**config.mk**
```make
export PLATFORM = asap7
export DESIGN_NAME = count_wrap_monitor
export DESIGN_NICKNAME = d
export VERILOG_FILES = /design/src/rtl/count_mon_pkg.sv /design/src/rtl/evt_slot.sv /design/src/rtl/count_wrap_monitor.sv
export SDC_FILE = /design/constraint.sdc
export NUM_CORES = 1
export LEC_CHECK = 0
export BUFFER_PORTS_ARGS = -buffer_cell BUFx2_ASAP7_75t_R
export CAP_MARGIN = 20
export CORE_ASPECT_RATIO = 1.25
export CORE_MARGIN = 1
export CORE_UTILIZATION = 45
export CORNER = BC
export CTS_BUF_LIST = BUFx2_ASAP7_75t_R
export DETAILED_ROUTE_END_ITERATION = 16
export GPL_TIMING_DRIVEN = 0
export HOLD_SLACK_MARGIN = 8.0
export PLACE_DENSITY = 0.79
export SLEW_MARGIN = 40
export SYNTH_ARGS = -nofsm -noshare
export SYNTH_HDL_FRONTEND = slang
export SYNTH_SLANG_ARGS = --single-unit
```
**constraint.sdc**
```tcl
# times in ps, capacitances in fF
create_clock -name clk -period 460 [get_ports clk]
set_input_delay 0 -clock clk [delete_from_list [all_inputs] [get_ports clk]]
set_output_delay 0 -clock clk [all_outputs]
set_load 2 [all_outputs]
```
**src/rtl/count_mon_pkg.sv**
```systemverilog
// Shared types for the counter wrap monitor: FSM state encoding and the
// event-code values carried through the event slot.
package count_mon_pkg;

   typedef enum logic {
      ST_PRIME = 1'b0,
      ST_TRACK = 1'b1
   } mon_state_e;

   localparam logic EVT_UNF = 1'b0;
   localparam logic EVT_OVF = 1'b1;

endpackage : count_mon_pkg

```
**src/rtl/evt_slot.sv**
```systemverilog
// One-deep valid/ack event holding register. An event arriving while the slot
// is full and not being acked is dropped and latched into the sticky lost flag.
module evt_slot (
   input  logic clk,
   input  logic rst,
   input  logic evt_in,
   input  logic code_in,
   input  logic ack,
   output logic valid,
   output logic code,
   output logic lost
);

   // NOTE: state registers use non-blocking assignments so every flop samples pre-edge values.
   always_ff @(posedge clk) begin
      if (rst) begin
         valid <= 1'b0;
         code  <= 1'b0;
         lost  <= 1'b0;
      end else if (evt_in) begin
         // An ack in the same cycle frees the slot, so the new event takes it.
         if (!valid || ack) begin
            valid <= 1'b1;
            code  <= code_in;
         end else begin
            lost  <= 1'b1;
         end
      end else if (ack) begin
         valid <= 1'b0;
      end
   end

endmodule : evt_slot

```
**src/rtl/count_wrap_monitor.sv**
```systemverilog
// Watches an up/down counter for overflow/underflow, keeps a saturating signed
// wrap epoch and a threshold match. Optional step checker: COUNT_MON_STEP_CHECK_EN.
module count_wrap_monitor
   import count_mon_pkg::*;
#(
   parameter int WIDTH   = 4,
   parameter int EPOCH_W = 8
) (
   input  logic               clk,
   input  logic               rst,
   input  logic               up_down,
   input  logic [WIDTH-1:0]   count,
   input  logic [WIDTH-1:0]   thresh,
   output logic               ovf_pulse,
   output logic               unf_pulse,
   output logic [EPOCH_W-1:0] wrap_epoch,
   output logic               match,
   output logic               evt_valid,
   output logic               evt_code,
   input  logic               evt_ack,
   output logic               evt_lost,
   output logic               step_err
);

   localparam logic [WIDTH-1:0]   CNT_MAX   = '1;
   localparam logic [WIDTH-1:0]   CNT_ONE   = WIDTH'(1);
   localparam logic [EPOCH_W-1:0] EPOCH_ONE = EPOCH_W'(1);
   localparam logic [EPOCH_W-1:0] EPOCH_MAX = {1'b0, {(EPOCH_W-1){1'b1}}};
   localparam logic [EPOCH_W-1:0] EPOCH_MIN = {1'b1, {(EPOCH_W-1){1'b0}}};

   mon_state_e       state_q, state_d;
   logic [WIDTH-1:0] prev_q;
   logic             dir_q;
   logic             ovf, unf;
   logic             step_bad;

`ifdef COUNT_MON_STEP_CHECK_EN
   logic [WIDTH-1:0] step_exp;

   assign step_exp = dir_q ? (prev_q + CNT_ONE) : (prev_q - CNT_ONE);
   assign step_bad = (state_q == ST_TRACK) && (count != step_exp);

   always_ff @(posedge clk) begin
      if (rst)           step_err <= 1'b0;
      else if (step_bad) step_err <= 1'b1;
   end
`else
   assign step_bad = 1'b0;
   assign step_err = 1'b0;
`endif

   // NOTE: every always_comb output gets a default first so no path can infer a latch.
   always_comb begin
      state_d = state_q;
      ovf     = 1'b0;
      unf     = 1'b0;
      case (state_q)
         ST_PRIME: state_d = ST_TRACK;
         ST_TRACK: begin
            state_d = ST_TRACK;
            ovf = dir_q  && (prev_q == CNT_MAX) && (count == '0)     && !step_bad;
            unf = !dir_q && (prev_q == '0)      && (count == CNT_MAX) && !step_bad;
         end
         default:  state_d = ST_PRIME;
      endcase
   end

   always_ff @(posedge clk) begin
      if (rst) begin
         state_q    <= ST_PRIME;
         prev_q     <= '0;
         dir_q      <= 1'b1;
         ovf_pulse  <= 1'b0;
         unf_pulse  <= 1'b0;
         match      <= 1'b0;
         wrap_epoch <= '0;
      end else begin
         state_q   <= state_d;
         prev_q    <= count;
         dir_q     <= up_down;
         ovf_pulse <= ovf;
         unf_pulse <= unf;
         match     <= (count == thresh);
         // Saturating epoch: an update past either limit is dropped, the pulse still fires.
         if (ovf && (wrap_epoch != EPOCH_MAX))
            wrap_epoch <= wrap_epoch + EPOCH_ONE;
         else if (unf && (wrap_epoch != EPOCH_MIN))
            wrap_epoch <= wrap_epoch - EPOCH_ONE;
      end
   end

   evt_slot u_evt_slot (
      .clk     (clk),
      .rst     (rst),
      .evt_in  (ovf | unf),
      .code_in (ovf ? EVT_OVF : EVT_UNF),
      .ack     (evt_ack),
      .valid   (evt_valid),
      .code    (evt_code),
      .lost    (evt_lost)
   );

endmodule : count_wrap_monitor

```
==> key figures <==
Clock tree
  – Clock root buffer: BUFx2
  – Maximum clock insertion buffer count: 2
  – CTS Buf Count: 3
  – Worst skew pair latency: 35 ps
  – CTS resizes: 0
  – CTS tree: built
  – CTS H-Tree Depth: 1
  – Reg clk slew, reported paths: 27 ps
  – Clk sinks: 20

Worst setup path
  – Crit Path Class: flip-flop to flip-flop
  – Slowest cell on the critical path: DFFHQNx1
  – Crit path DAT: between 300 and 400 ps
  – R2R cell count: 12
  – CP startpoint kind: flip-flop
  – Req. time, crit path: around 490 ps
  – CP cell instances: BUFx6f > OR3x1 > OR4x1 > AND2x4 > INVx3 > FAx1 > BUFx3 > NOR2x1 > OA31x2 > OA31x2 > XNOR2x1 > AND2x2
  – Critical path capture point type: flip-flop
  – Crit path max fanout: 9
  – Slowest Stage Delay on Critical Path: approximately 40 ps
  – Cell mode on critical path: OA31x2

Routing
  – Top layer reached by signal wires: M5
  – Vias per cell: about 5.6
  – Routed WL: 342 um
  – M3 WL: 191 um
  – DR WL/cell: 1.36 um
  – M4 wire length: 26 um
  – Via count: 1,405
  – DRT iter0 DRCs: 40
  – M2 Wirelength: between 100 and 150 um
  – DRC Markers: 0
  – Drt first pass iters: 4
  – ANT nets after route: 0

Pwr
  – Worst VDD drop: 1.95 mV
  – Power Dens Cells: 4780 nW/um^2
  – LEAKAGE: between 15 and 20 nW

Die
  – Die area: 70.5 um^2
  – Site row count: 26
  – Io pins: 27
  – Core Region: 39.8 um^2
  – Die height: 9.14 um
  – Die Wd: 7.71 um
  – Initial Utilization: 0.462

STA
  – Final setup skew: approximately 2.7 ps
  – RSZ-0062 raised after global routing: no
  – Period utilization: 0.615
  – Least-Margin Pin Slew: roughly 43 ps
  – PnR worst setup slack: 177 ps
  – Fin. max-slew vios: 0
  – Fin Hold WS: 12.6 ps
  – Slew HR: 0.864
  – Min cycle time layout: approximately 280 ps
  – Fmax: 3540 MHz
  – Endpoints failing hold: 0
  – Finish-stage setup viols: 0
  – Setup TNS: 0 ps

Layout
  – # diodes: 0
  – Area growth syn-to-layout: 29.7%
  – Finished Layout Cells: between 200 and 300
  – Ratio of cells with drive above 1 in the final layout: 0.518
  – Commonest non-fill, non-tap cells in the layout: BUFx2 (58), DFFHQNx1 (20), INVx1 (17)
  – Commonest non-fill, non-tap cell in the layout: BUFx2
  – Fin nets: roughly 210

Worst hold path
  – WHS Path Cells: 5
  – Worst hold path type: input port to flip-flop

Synthesis
  – Cells after Synth: approximately 150
  – Syn_area_per_cell: 0.127 um^2
  – Post-synth top flop: DFFHQNx1
  – Post-Syn Area: 18.4 um^2
  – Mapped Nets: 158
  – Synth cell types: 36
  – Flops & latches, synth: 20
  – Seq/Total Area, Yosys: 0.317
  – Yosys warns: 1
  – Async SR Flop Fraction: 0

Placement
  – Placed cells: about 220
  – Place WS: 176 ps
  – Gpl congestion: 0.489
  – Detailed placer's ending HPWL: between 200 and 300 um
  – Port Buf Inserts: 24

Global routing
  – GRT Total Usage: 0.0631
  – Global-route wire length before repair: a little under 600 um
  – Largest net degree at the start of global routing: 13
  – Gr ovfl total: 0
  – Number of global-route vias before repair: 1,407

Flow run
  – Max Cap Viol: 0

Status
  – Outcome: complete, no violations
## path summary, 6_finish.rpt
kind / startpoint / end / slack (ps)
hold reg to reg: u_evt_slot.lost / u_evt_slot.lost / 47
hold / removal: up_down / dir_q / 13
setup / recovery: wrap_epoch[2] / wrap_epoch[4] / 177
setup reg to reg: wrap_epoch[2] / wrap_epoch[4] / 177
## cell type report
class                      count  area, um^2
clock buffer                   3       0.219
sequential                    20        5.83
tap                           52        1.52
clock inverter                 1      0.0729
fill                         200        16.0
tie                            1      0.0437
buffer                         9       0.831
inverter                      19       0.875
timing repair buffer          50        3.65
multi-input combinational     96        10.8
## per-layer routing
metal	global-route usage	vias to the layer above
M1	-	589
M2	0.117	734
M3	0.134	63
M4	0.0184	19
M5	0.0355	0
M6	0	0
M7	0	-
## sequential cells by signal, indices dropped and copies added (netlist names)
| signal | count |
|---|---|
| u_evt_slot.lost | 1 |
| prev_q | 4 |
| unf_pulse | 1 |
| ovf_pulse | 1 |
| dir_q | 1 |
| state_q | 1 |
| match | 1 |
| u_evt_slot.code | 1 |
| wrap_epoch | 8 |
| u_evt_slot.valid | 1 |
## worst max-delay path: cells and delay by family (launching register included)
kind | cells | cell delay [ps]
xor gates and xnor gates | 1 | 15
and+or+nand+nor | 5 | 114
buffers and inverters | 3 | 49
DFF | 1 | 41
AOI/OAI and AO/OA | 2 | 41
adders and majority gates | 1 | 13
## logic make-up (layout without fill, tap and decap cells)
| kind of cell | Yosys count | after routing | synth area share |
|---|---|---|---|
| DFF | 20 | 20 | 0.317 |
| buffers and inverters | 28 | 82 | 0.0929 |
| AOI/OAI and AO/OA | 22 | 22 | 0.163 |
| xor gates and xnor gates | 8 | 8 | 0.0706 |
| and+or+nand+nor | 65 | 65 | 0.342 |
| other | 1 | 1 | 0.00238 |
| adders and majority gates | 1 | 1 | 0.0111 |
## per-stage QoR
| step | utilization | instance area (um^2) | power, mW |
|---|---|---|---|
| final | 0.599 | 23.8 | 0.114 |
| after global routing | 0.599 | 23.8 | 0.117 |
| after CTS | 0.599 | 23.8 | 0.114 |
| after detailed placement | 0.544 | 21.6 | 0.0803 |
| after global placement | 0.544 | 21.6 | 0.0800 |
| after floorplan | - | 18.4 | 0.0768 |
## repair_timing
item	CTS	global route
hold buffers	26	0
hold endpoints to repair	11	0
setup buffers	0	0
## power breakdown
group          switching, mW  internal, mW
clock                 0.0218        0.0101
sequential          0.000702        0.0659
combinational        0.00610       0.00930
## Yosys cell counts (3+ instances only)
cell type,count,area share
DFFHQNx1,20,0.32
INVx1,17,0.040
AND2x2,11,0.052
NAND2x1,11,0.052
OR3x1,9,0.043
AND3x1,7,0.033
XNOR2x2,7,0.061
NOR2x1,6,0.029
BUFx2,5,0.020
OR2x2,5,0.024
AND4x1,4,0.022
OA21x2,4,0.022
OR4x1,4,0.022
AO21x1,3,0.014
AOI21x1,3,0.019
OA31x2,3,0.036
(Power assumes the default switching activity.)
